**src/rtl/hazard_scoreboard_pkg.sv**
```systemverilog
// Shared constants for the hazard scoreboard: Tuse/Tnew codes and the stall-cause encoding.
package hazard_scoreboard_pkg;

    localparam logic [1:0] TUSE_NONE   = 2'b11;

    localparam logic [1:0] TNEW_LINK   = 2'd0;
    localparam logic [1:0] TNEW_ALU    = 2'd1;
    localparam logic [1:0] TNEW_LOAD   = 2'd2;

    localparam logic [1:0] TUSE_BRANCH = 2'd0;
    localparam logic [1:0] TUSE_ALU    = 2'd1;
    localparam logic [1:0] TUSE_STORE  = 2'd2;

    typedef enum logic [1:0] {
        CAUSE_NONE = 2'd0,
        CAUSE_DATA = 2'd1,
        CAUSE_MD   = 2'd2
    } stall_cause_e;

endpackage

```
**src/rtl/hazard_scoreboard_src_match.sv**
```systemverilog
// Youngest-match lookup and forward mux for one decode source register (hazard_src_match).
module hazard_src_match #(
    parameter int STAGES = 3,
    parameter int REG_AW = 5,
    parameter int DATA_W = 32,
    parameter int TNEW_W = 2,
    parameter int SRC_W  = $clog2(STAGES + 1)
) (
    input  logic [REG_AW-1:0]              addr,
    input  logic [TNEW_W-1:0]              tuse,
    input  logic [STAGES-1:0]              ent_valid,
    input  logic [STAGES-1:0][REG_AW-1:0]  ent_dst,
    input  logic [STAGES-1:0][TNEW_W-1:0]  ent_tnew,
    input  logic [STAGES*DATA_W-1:0]       st_data,
    input  logic [DATA_W-1:0]              rf_data,
    output logic                           hazard,
    output logic                           pending,
    output logic [SRC_W-1:0]               fwd_src,
    output logic [DATA_W-1:0]              fwd_data
);

    logic              found;
    logic [TNEW_W-1:0] m_tnew;
    logic [SRC_W-1:0]  m_src;
    logic [DATA_W-1:0] m_data;
    logic              used;
    logic              ready;

    // Scan oldest to youngest so the youngest match is the one left standing.
    always_comb begin
        found  = 1'b0;
        m_tnew = '0;
        m_src  = '0;
        m_data = '0;
        for (int k = STAGES - 1; k >= 0; k--) begin
            if (ent_valid[k] && (ent_dst[k] == addr) && (addr != '0)) begin
                found  = 1'b1;
                m_tnew = ent_tnew[k];
                m_src  = SRC_W'(k + 1);
                m_data = st_data[k*DATA_W +: DATA_W];
            end
        end
    end

    always_comb begin
        used     = (tuse != {TNEW_W{1'b1}});
        ready    = found && (m_tnew == '0);
        hazard   = found && used && (m_tnew > tuse);
        pending  = found && (m_tnew != '0) && (m_tnew <= tuse);
        fwd_src  = ready ? m_src : '0;
        fwd_data = ready ? m_data : rf_data;
    end

endmodule

```
**src/rtl/hazard_scoreboard.sv**
```systemverilog
// In-flight write table with Tnew countdown; produces decode stall and forwarding.
// Optional HAZARD_STATS_EN adds saturating data/mult-div stall counters.
module hazard_scoreboard
    import hazard_scoreboard_pkg::*;
#(
    parameter int STAGES = 3,
    parameter int REG_AW = 5,
    parameter int DATA_W = 32,
    parameter int TNEW_W = 2
) (
    input  logic                           clk,
    input  logic                           rst,
    input  logic                           flush,
    input  logic                           id_valid,
    input  logic [REG_AW-1:0]              id_rs_addr,
    input  logic [REG_AW-1:0]              id_rt_addr,
    input  logic [TNEW_W-1:0]              id_rs_tuse,
    input  logic [TNEW_W-1:0]              id_rt_tuse,
    input  logic                           id_dst_we,
    input  logic [REG_AW-1:0]              id_dst_addr,
    input  logic [TNEW_W-1:0]              id_tnew,
    input  logic                           id_is_md,
    input  logic                           md_busy,
    input  logic                           md_start_e,
    input  logic [DATA_W-1:0]              rf_rs_data,
    input  logic [DATA_W-1:0]              rf_rt_data,
    input  logic [STAGES*DATA_W-1:0]       st_data,
    output logic                           stall,
    output logic [DATA_W-1:0]              rs_data,
    output logic [DATA_W-1:0]              rt_data,
    output logic [$clog2(STAGES+1)-1:0]    rs_src,
    output logic [$clog2(STAGES+1)-1:0]    rt_src,
    output logic                           rs_pending,
    output logic                           rt_pending
`ifdef HAZARD_STATS_EN
    ,
    output logic [31:0]                    stat_data_stalls,
    output logic [31:0]                    stat_md_stalls
`endif
);

    localparam int SRC_W = $clog2(STAGES + 1);

    logic [STAGES-1:0]             ent_valid;
    logic [STAGES-1:0][REG_AW-1:0] ent_dst;
    logic [STAGES-1:0][TNEW_W-1:0] ent_tnew;

    logic         rs_hazard;
    logic         rt_hazard;
    logic         md_hazard;
    logic         push;
    stall_cause_e stall_cause;

    hazard_src_match #(
        .STAGES(STAGES), .REG_AW(REG_AW), .DATA_W(DATA_W), .TNEW_W(TNEW_W), .SRC_W(SRC_W)
    ) u_rs_match (
        .addr(id_rs_addr), .tuse(id_rs_tuse),
        .ent_valid(ent_valid), .ent_dst(ent_dst), .ent_tnew(ent_tnew),
        .st_data(st_data), .rf_data(rf_rs_data),
        .hazard(rs_hazard), .pending(rs_pending), .fwd_src(rs_src), .fwd_data(rs_data)
    );

    hazard_src_match #(
        .STAGES(STAGES), .REG_AW(REG_AW), .DATA_W(DATA_W), .TNEW_W(TNEW_W), .SRC_W(SRC_W)
    ) u_rt_match (
        .addr(id_rt_addr), .tuse(id_rt_tuse),
        .ent_valid(ent_valid), .ent_dst(ent_dst), .ent_tnew(ent_tnew),
        .st_data(st_data), .rf_data(rf_rt_data),
        .hazard(rt_hazard), .pending(rt_pending), .fwd_src(rt_src), .fwd_data(rt_data)
    );

    // Data hazards take precedence so the structural cause means "stalled only by mult/div".
    always_comb begin
        md_hazard   = id_is_md && (md_busy || md_start_e);
        stall_cause = CAUSE_NONE;
        if (id_valid && (rs_hazard || rt_hazard)) begin
            stall_cause = CAUSE_DATA;
        end else if (id_valid && md_hazard) begin
            stall_cause = CAUSE_MD;
        end
        stall = (stall_cause != CAUSE_NONE);
        push  = id_valid && !stall;
    end

    // A stalled or empty decode slot enters the table as a bubble.
    always_ff @(posedge clk or negedge rst) begin
        if (!rst) begin
            ent_valid <= '0;
            ent_dst   <= '0;
            ent_tnew  <= '0;
        end else if (flush) begin
            ent_valid <= '0;
            ent_dst   <= '0;
            ent_tnew  <= '0;
        end else begin
            ent_valid[0] <= push && id_dst_we && (id_dst_addr != '0);
            ent_dst[0]   <= push ? id_dst_addr : '0;
            ent_tnew[0]  <= push ? id_tnew : '0;
            for (int k = 1; k < STAGES; k++) begin
                ent_valid[k] <= ent_valid[k-1];
                ent_dst[k]   <= ent_dst[k-1];
                ent_tnew[k]  <= (ent_tnew[k-1] == '0) ? '0 : ent_tnew[k-1] - 1'b1;
            end
        end
    end

`ifdef HAZARD_STATS_EN
    always_ff @(posedge clk or negedge rst) begin
        if (!rst) begin
            stat_data_stalls <= '0;
            stat_md_stalls   <= '0;
        end else begin
            if ((stall_cause == CAUSE_DATA) && (stat_data_stalls != '1)) begin
                stat_data_stalls <= stat_data_stalls + 32'd1;
            end
            if ((stall_cause == CAUSE_MD) && (stat_md_stalls != '1)) begin
                stat_md_stalls <= stat_md_stalls + 32'd1;
            end
        end
    end
`endif

endmodule

```
**config.mk**
```make
export PLATFORM = asap7
export DESIGN_NAME = hazard_scoreboard
export DESIGN_NICKNAME = d
export VERILOG_FILES = /design/src/rtl/hazard_scoreboard_pkg.sv /design/src/rtl/hazard_scoreboard_src_match.sv /design/src/rtl/hazard_scoreboard.sv
export SDC_FILE = /design/constraint.sdc
export NUM_CORES = 1
export LEC_CHECK = 0
export BUFFER_PORTS_ARGS = -buffer_cell BUFx2_ASAP7_75t_R
export CAP_MARGIN = 30
export CORE_ASPECT_RATIO = 0.6
export CORE_MARGIN = 1
export CORE_UTILIZATION = 45
export CORNER = TC
export CTS_CLUSTER_SIZE = 25
export DETAILED_ROUTE_END_ITERATION = 6
export PLACE_DENSITY = 0.8
export SLEW_MARGIN = 10
export SYNTH_ARGS = -nofsm -noshare
export SYNTH_HDL_FRONTEND = slang
export SYNTH_SLANG_ARGS = --single-unit
```
**constraint.sdc**
```tcl
# times in ps, capacitances in fF
create_clock -name clk -period 590 [get_ports clk]
set_clock_uncertainty 15 [all_clocks]
set_input_delay 59 -clock clk [delete_from_list [all_inputs] [get_ports clk]]
set_output_delay 59 -clock clk [all_outputs]
set_load 2 [all_outputs]
```
==> results.py, run 1 <==
metrics = {
    "run_status": {
        "status": "complete, no violations",
    },
    "final_layout": {
        "drive_gt1_frac": 0.658,
        "nNetsFinal": 845,
        "fin_util": 0.637,
        "seqCellArea_um2": 9.10,
        "final_cell_mix": "BUFx2, OA211x2, AO221x1",
        "filler_cell_count": 631,
        "multiInputGateArea_um2": 39.0,
        "areaGrowthSynthToFinish_pct": 37.4,
        "mostFrequentLayoutCell": "BUFx2",
        "diodes": 0,
        "final_cells": 715,
    },
    "clocking": {
        "cts_root_buf": "BUFx4",
        "clkTransAtPathRegs_ps": 25,
        "cts_sinks": 24,
        "cts_tree": "done",
        "cts_made_buffers": 3,
        "clockBufferDepth": 2,
        "clk_latency_ps": 53,
        "cts_htree_levels": 1,
        "cts_setup_buffers": 0,
    },
    "synth": {
        "synthAdderAreaFrac": 0.00253,
        "synth-xor-area-share": 0.0834,
        "synth_area_leader_cell": "DFFASRHQNx1",
        "syn_avg_cell_area_um2": 0.129,
        "synth_area_um2": 51.9,
        "yosys_warnings": 1,
        "synth.distinct_cells": 42,
        "synth_comb_area_leader": "compound AO/OA/AOI/OAI gates",
        "async_flop_share": 1.00,
        "synth_area_leaders": "DFFASRHQNx1, AO221x1, OA211x2",
        "synth.top_cell.area_share": 0.175,
        "synthCells": 402,
        "synth_compound_area_frac": 0.508,
        "ys_ff_latch": 24,
        "ys.flop_type": "DFFASRHQNx1",
        "ys_seq_area_frac": 0.175,
        "yosys.area_share.simple": 0.156,
    },
    "placement": {
        "portBuffers": 259,
        "dpl.hpwl_um": 1470,
        "place_inst": 711,
        "place_congestion": 0.615,
    },
    "worst_setup_path": {
        "cp-end-kind": "output pin",
        "worstReg2RegEnd": "ent_tnew[1]",
        "startpoint_type": "flip-flop",
        "reg2reg_depth": 7,
        "rrSetupSlack_ps": 184,
        "cp_data_arrival_time_ps": 502,
        "criticalPathCategory": "reg2out",
        "crit_fanout": 34,
        "cp.required_ps": 516,
        "r2r_start": "ent_dst[1]",
        "startpoint": "ent_dst[7]",
        "critPathCapture": "rs_data[5]",
    },
    "timing": {
        "final.setup.tns_ps": 0,
        "finalSetupViolCount": 0,
        "min_period_ps": 576,
        "fmax_mhz": 1740,
        "fin_crit_sh": 0.976,
        "hold_viol_final": 0,
        "slew_viol_final": 0,
        "relSlewSlack": 0.257,
        "rsz0062_at_grt": "false",
        "tightest_slew_ps": 238,
        "holdWs_ps": 0.408,
    },
    "routing": {
        "dr.pass1.iters": 5,
        "routed_wl_um": 1810,
        "ant_nets": 0,
        "drt-initial-drc-count": 231,
        "vias_per_cell": 8.29,
        "drc_errors": 0,
        "wl_per_cell_um": 2.53,
        "vias": 5930,
    },
    "floorplan": {
        "rows": 30,
        "die_h_um": 10.3,
        "initial_core_util": 0.464,
        "coreArea_um2": 112,
        "die_x_um": 15.9,
        "num_io_pins": 260,
        "fp.dieArea_um2": 164,
    },
    "hold_path": {
        "hold_class": "in2async",
    },
    "flow_run": {
        "cap_violations": 0,
    },
    "grt": {
        "grt_pass1_vias": 5447,
        "grt_max_degree": 42,
        "overflow": 0,
        "track_usage": 0.126,
        "grt_pass1_wl_um": 2730,
    },
    "power_and_ir_drop": {
        "p_leak_nw": 62.3,
        "power_w": 0.000115,
        "max-vdd-ir-drop_uv": 994,
        "power.density_mw_per_mm2": 1610,
    },
}
## worst min path at each step
| stage | endpoint |
|---|---|
| after floorplan | ent_dst[0] |
| after CTS | ent_dst[1] |
| final | ent_dst[1] |
| after global routing | ent_tnew[0] |
| after global placement | ent_valid[1] |
| after detailed placement | ent_valid[1] |
## cell usage after synthesis, types with 2 or more instances
library cell  instances
AND2x2                7
AND2x4                2
AND3x1               14
AND4x1               10
AND4x2                2
AND5x1                2
AO211x2               3
AO21x1               30
AO21x2               37
AO221x1              62
AO221x2               2
AOI211x1              2
AOI21x1               2
BUFx2                32
BUFx3                 4
BUFx6f                4
DFFASRHQNx1          24
INVx1                12
NAND2x1               8
NAND3x1               4
NOR2x1               14
OA211x2              67
OA21x2                4
OAI21x1               2
OR2x2                 3
OR3x1                 4
OR4x1                 2
OR5x1                 4
XNOR2x2               2
XOR2x2               25
## layer usage
| layer | track usage | wire, um |
|---|---|---|
| M4 | 0.0532 | 364 |
| M3 | 0.237 | 758 |
| M7 | 0 | 0 |
| M5 | 0.0396 | 126 |
| M6 | 0 | 0 |
| M2 | 0.284 | 558 |
## registers in the layout, summed over array words and instances (netlist names)
signal,count
ent_valid,3
ent_tnew,6
ent_dst,15
## cell families after synthesis
family                     Yosys count
AOI/OAI and AO/OA                  216
buffers and inverters               52
DFF                                 24
other                                1
xor gates and xnor gates            27
and+or+nand+nor                     81
adders and majority gates            1
## worst max-delay path, stage by stage (launching register included)
cell         delay [ps]
DFFASRHQNx1          81
XOR2x2               44
AND4x2               47
AND2x4               42
OA211x2              41
OA21x2               28
OAI21x1              73
AO21x2               54
BUFx2                23
## area by class of cell
type / instances / area share
multi-input combinational: 325 / 0.547
timing repair buffer: 266 / 0.273
sequential: 24 / 0.128
tap: 60 / 0.0245
tie: 24 / 0.0147
inverter: 12 / 0.00736
clock buffer: 3 / 0.00429
clock inverter: 1 / 0.00102
## where the power goes
group | leakage [nW] | internal [W] | switching, W | total (W)
clock network | 0.435 | 0.00000999 | 0.0000147 | 0.0000247
registers | 3.45 | 0.0000285 | 0.00000141 | 0.0000299
logic | 58.5 | 0.0000350 | 0.0000251 | 0.0000602
## stage by stage
step	instance area, um^2	setup WS (ps)
3_5_place_dp	70.9	72.0
5_1_grt	71.3	0.289
2_1_floorplan	52.9	165
6_report	71.3	14.0
4_1_cts	71.3	15.0
3_3_place_gp	70.9	78.6
## repair_timing
| item | in CTS | in global routing |
|---|---|---|
| hold buffers | 0 | 0 |
| setup endpoints to repair | 0 | 8 |
| gates resized for setup | 0 | 1 |
(Power assumes the default switching activity.)
==> run 2: changes to the inputs <==
- clock period: 590 -> 530 ps (I/O delays scaled with it)
==> run 2 against run 1 <==
  * Wire length grew 10%
  * Sequential share of layout area is 0.60 points lower
  * Cell count is 4.3% higher
  * Register-to-register slack lost 78 ps
  * Sequential cell count is the same
  * Clock-buffer cell count stayed put
  * Hold slack improved by 7.1 ps
  * Critical endpoint is now rs_data[0]
  * Largest cell class unchanged
  * Highest routed layer unchanged
==> results.py, run 2 (synthesized netlist as in run 1, its figures left out) <==
metrics = {
    "worst_setup_path": {
        "criticalPathCategory": "reg2out",
        "rrSetupSlack_ps": 106,
        "startpoint": "ent_dst[5]",
        "r2r_start": "ent_dst[4]",
        "cp_data_arrival_time_ps": 452,
        "critPathCapture": "rs_data[0]",
        "worstReg2RegEnd": "ent_tnew[1]",
        "cp.required_ps": 462,
        "crit_fanout": 33,
        "cp-end-kind": "output pin",
        "reg2reg_depth": 8,
        "startpoint_type": "flip-flop",
    },
    "final_layout": {
        "top_register": "ent_dst",
        "nNetsFinal": 876,
        "final_cell_area_um2": 74.8,
        "final_cells": 746,
        "final_cell_mix": "BUFx2, OA211x2, AO221x1",
        "mostFrequentLayoutCell": "BUFx2",
        "largest_reg_flops": 15,
        "drive_gt1_frac": 0.675,
        "areaGrowthSynthToFinish_pct": 44.1,
        "top_regs": "ent_dst (15), ent_tnew (6), ent_valid (3)",
        "diodes": 0,
    },
    "grt": {
        "grt_pass1_wl_um": 2890,
        "grt_pass1_vias": 5640,
        "track_usage": 0.134,
        "grt_max_degree": 38,
        "overflow": 0,
    },
    "routing": {
        "vias": 6212,
        "routed_wl_um": 1990,
        "drt-initial-drc-count": 181,
        "wl_per_cell_um": 2.67,
        "dr.pass1.iters": 4,
        "vias_per_cell": 8.33,
        "drc_errors": 0,
        "ant_nets": 0,
    },
    "timing": {
        "rsz0062_at_grt": "false",
        "final.setup.tns_ps": 0,
        "fin_crit_sh": 0.981,
        "slew_viol_final": 0,
        "fmax_mhz": 1920,
        "tightest_slew_ps": 245,
        "fin_ws_ps": 10.3,
        "relSlewSlack": 0.234,
        "hold_viol_final": 0,
        "finalSetupViolCount": 0,
        "min_period_ps": 520,
    },
    "power_and_ir_drop": {
        "p_leak_nw": 68.9,
        "max-vdd-ir-drop_uv": 891,
        "power.density_mw_per_mm2": 1740,
    },
    "clocking": {
        "cts_made_buffers": 3,
        "clockBufferDepth": 2,
        "clk_latency_ps": 54,
        "cts_htree_levels": 1,
        "cts_tree": "done",
        "cts_sinks": 24,
        "clkTransAtPathRegs_ps": 27,
        "cts_root_buf": "BUFx4",
    },
    "floorplan": {
        "coreArea_um2": 112,
        "die_h_um": 10.3,
        "num_io_pins": 260,
        "initial_core_util": 0.464,
        "fp.dieArea_um2": 164,
        "rows": 30,
        "die_x_um": 15.9,
    },
    "placement": {
        "dpl.hpwl_um": 1480,
        "place_inst": 711,
        "place_area_um2": 70.9,
        "place_congestion": 0.597,
        "portBuffers": 259,
        "place_ws_ps": 26.4,
    },
    "hold_path": {
        "hold_class": "in2async",
    },
    "run_status": {
        "status": "complete, no violations",
    },
    "flow_run": {
        "cap_violations": 0,
    },
}
run 2: cell count changes in the layout (fill, tap and decap cells not counted), sizes merged:
cell   before  now
AND2        9   10
BUF       269  295
OA222       1    4
OAI21       2    3
run 2: per-stage QoR:
step	power, W	hold WS, ps	util
2_1_floorplan	0.0000618	16.8	-
3_3_place_gp	0.000100	40.1	0.633
3_5_place_dp	0.000101	40.3	0.633
4_1_cts	0.000130	9.47	0.655
5_1_grt	0.000134	8.64	0.668
6_report	0.000130	7.52	0.668
run 2: worst min path at each step:
stage,startpoint,end,slack (ps),cells after the start
2_1_floorplan,rst,ent_dst[0],17,0
3_3_place_gp,ent_valid[0],ent_valid[1],40,1
3_5_place_dp,ent_valid[0],ent_valid[1],40,1
4_1_cts,id_dst_we,ent_valid[0],9,3
5_1_grt,id_dst_we,ent_valid[0],9,3
6_report,rst,ent_dst[1],8,2
run 2: timing repair:
item                       CTS  global route
resized for setup            8             5
setup endpoints to repair   64            65
gates cloned                 4             3
setup buffers                9             7
hold buffers                 8             0
hold endpoints to repair    31             0
pin swaps                    1             8
run 2: per-layer routing:
layer	routed length [um]	GRT usage
M3	856	0.258
M2	615	0.297
M7	0	0
M4	399	0.0581
M5	122	0.0424
M6	0	0
run 2: worst max-delay path: stages (launching register included):
cell and delay (ps):
DFFASRHQNx1 79, XOR2x2 43, AND3x2 44, AND2x6 40, NOR2x1 17, BUFx4f 33
AO221x2 46, OA211x2 38, AO21x2 25, BUFx2 21
run 2: layout make-up:
class	instances	area, um^2
timing repair buffer	292	22.0
tap	60	1.75
clock inverter	1	0.0729
multi-input combinational	330	40.0
inverter	12	0.525
sequential	24	9.10
tie	24	1.05
clock buffer	3	0.306
fill	598	37.2
run 2: where the power goes:
group | internal (W) | leakage [nW] | switching [W]
clock | 0.0000111 | 0.435 | 0.0000164
sequential | 0.0000317 | 3.45 | 0.00000137
combinational | 0.0000406 | 65.1 | 0.0000291
==> run 3: changes to the inputs <==
- CELL_PAD_IN_SITES_DETAIL_PLACEMENT: default -> 1
- CELL_PAD_IN_SITES_GLOBAL_PLACEMENT: default -> 1
- CORE_UTILIZATION: 45 -> 33
- PLACE_DENSITY: 0.8 -> 0.81
==> run 3 against run 2 <==
  * Hold slack worse by 0.49 ps
  * Fmax down 0.57%
  * Clock power up 3%
  * Largest power group unchanged
  * Sequential power about the same
  * Global-route usage down 0.96 points
  * Register-to-register slack better by 30 ps
  * Critical endpoint is now rs_data[4]
  * Clock-buffer cell count unchanged
  * Die area up 30%
  * Utilization down 17 points
  * Worst setup slack worse by 3.0 ps
  * Final area up 2.4%
==> results.py, run 3 (synthesized netlist as in run 1, its figures left out) <==
metrics = {
    "floorplan": {
        "coreArea_um2": 153,
        "num_io_pins": 260,
        "die_h_um": 11.7,
        "die_x_um": 18.2,
        "fp.dieArea_um2": 213,
        "initial_core_util": 0.340,
        "rows": 35,
    },
    "timing": {
        "tightest_slew_ps": 244,
        "fin_crit_sh": 0.986,
        "fmax_mhz": 1910,
        "hold_viol_final": 0,
        "final.setup.tns_ps": 0,
        "relSlewSlack": 0.237,
        "min_period_ps": 523,
        "holdWs_ps": 7.03,
        "finalSetupViolCount": 0,
        "slew_viol_final": 0,
    },
    "grt": {
        "track_usage": 0.125,
        "grt_pass1_vias": 5885,
        "overflow": 0,
        "grt_max_degree": 40,
        "grt_pass1_wl_um": 3350,
    },
    "power_and_ir_drop": {
        "seqPwrFrac": 0.249,
        "internal_power_w": 0.0000839,
        "p_leak_nw": 72.0,
        "p_sw_w": 0.0000488,
        "max-vdd-ir-drop_uv": 953,
        "power.density_mw_per_mm2": 1730,
        "pwr-share-clk": 0.213,
        "p_sw_frac": 0.368,
        "p_comb_frac": 0.538,
        "power_w": 0.000133,
    },
    "flow_run": {
        "cap_violations": 0,
    },
    "final_layout": {
        "filler_cell_count": 1126,
        "nNetsFinal": 890,
        "top_regs": "ent_dst (15), ent_tnew (6), ent_valid (3)",
        "final_cells": 770,
        "drive_gt1_frac": 0.684,
        "diodes": 0,
        "mostFrequentLayoutCell": "BUFx2",
        "final_cell_area_um2": 76.6,
        "final_cell_mix": "BUFx2, OA211x2, AO221x1",
        "top_register": "ent_dst",
        "largest_reg_flops": 15,
        "areaGrowthSynthToFinish_pct": 47.5,
    },
    "routing": {
        "drc_errors": 0,
        "routed_wl_um": 2370,
        "ant_nets": 0,
        "vias_per_cell": 8.30,
        "dr.pass1.iters": 4,
        "vias": 6390,
        "drt-initial-drc-count": 145,
        "wl_per_cell_um": 3.08,
    },
    "worst_setup_path": {
        "worstReg2RegEnd": "ent_dst[1]",
        "cp.required_ps": 462,
        "r2r_start": "ent_dst[8]",
        "reg2reg_depth": 8,
        "startpoint_type": "flip-flop",
        "cp-end-kind": "output pin",
        "cp_data_arrival_time_ps": 455,
        "rrSetupSlack_ps": 136,
        "criticalPathCategory": "reg2out",
        "crit_fanout": 39,
    },
    "clocking": {
        "cts_htree_levels": 1,
        "cts_sinks": 24,
        "clk_latency_ps": 55,
        "cts_tree": "done",
        "cts_made_buffers": 3,
        "clockBufferDepth": 2,
        "clkTransAtPathRegs_ps": 29,
        "cts_root_buf": "BUFx4",
    },
    "run_status": {
        "status": "complete, no violations",
    },
    "placement": {
        "place_area_um2": 71.4,
        "portBuffers": 259,
        "dpl.hpwl_um": 1780,
        "place_congestion": 0.627,
        "place_inst": 723,
    },
    "hold_path": {
        "hold_class": "in2async",
    },
}
run 3: cell count changes in the layout (fill, tap and decap cells not counted):
cell,delta
BUFx2,+1
AND5x1,-1
AND2x2,-1
AND3x1,-1
BUFx4,+1
AND5x2,+1
AND3x2,+1
BUFx4f,-2
BUFx3,+13
AND2x4,+1
BUFx6f,+1
run 3: layout make-up:
type                    instances  area [um^2]  share of cell area
tie cells                      24         1.05              0.0137
inverters                      12        0.525             0.00685
repair buffers                306         23.2               0.303
clock inverters                 1       0.0729            0.000952
flip-flops and latches         24         9.10               0.119
well taps                      70         2.04              0.0267
multi-input cells             330         40.3               0.526
clock buffers                   3        0.306             0.00400
run 3: stage by stage:
stage          utilization  setup slack (ps)
6_report             0.502              7.31
3_3_place_gp         0.468              35.4
5_1_grt              0.502             -1.33
3_5_place_dp         0.468              29.8
4_1_cts              0.492             0.232
2_1_floorplan            -               111
run 3: how the worst max path moves through the flow:
stage                             end          start  cells past startpoint  slack (ps)
after floorplan            rt_data[0]     ent_dst[9]                      8         111
after global placement    rs_data[24]  id_rs_addr[1]                      9          35
after detailed placement   rs_data[0]     ent_dst[8]                      8          30
after CTS                 rt_data[15]     ent_dst[1]                     10         0.2
after global routing      rt_data[25]     ent_dst[3]                     11          -1
final                      rs_data[4]     ent_dst[2]                      9           7
run 3: worst max-delay path, stage by stage, from the launching register on:
cell and delay (ps):
DFFASRHQNx1 69, BUFx3 27, XOR2x2 34, AND4x1 41, AND3x1 30, BUFx4 50
OA222x2 64, OA211x2 34, AO21x1 16, BUFx2 22
run 3: per-layer routing:
metal  track usage  vias up  wire, um
M1               -     2240         -
M2           0.298     3399       864
M3           0.228      631       983
M4          0.0516      120       407
M5          0.0321        0       113
M6               0        0         0
M7               0        -         0
run 3: power groups by stage:
stage	Combinational (W)	Clock [W]	Sequential [W]
final	0.0000715	0.0000283	0.0000330
after global routing	0.0000743	0.0000300	0.0000331
after CTS	0.0000706	0.0000287	0.0000330
after detailed placement	0.0000677	0	0.0000343
after global placement	0.0000667	0	0.0000343
after floorplan	0.0000279	0	0.0000339
run 3: repair_timing:
item	CTS	global route
hold buffers	8	0
setup buffers	18	9
setup endpoints to repair	64	59
pin swaps	3	5
endpoints found under the hold margin	31	0
gates cloned	7	1
resized for setup	7	8
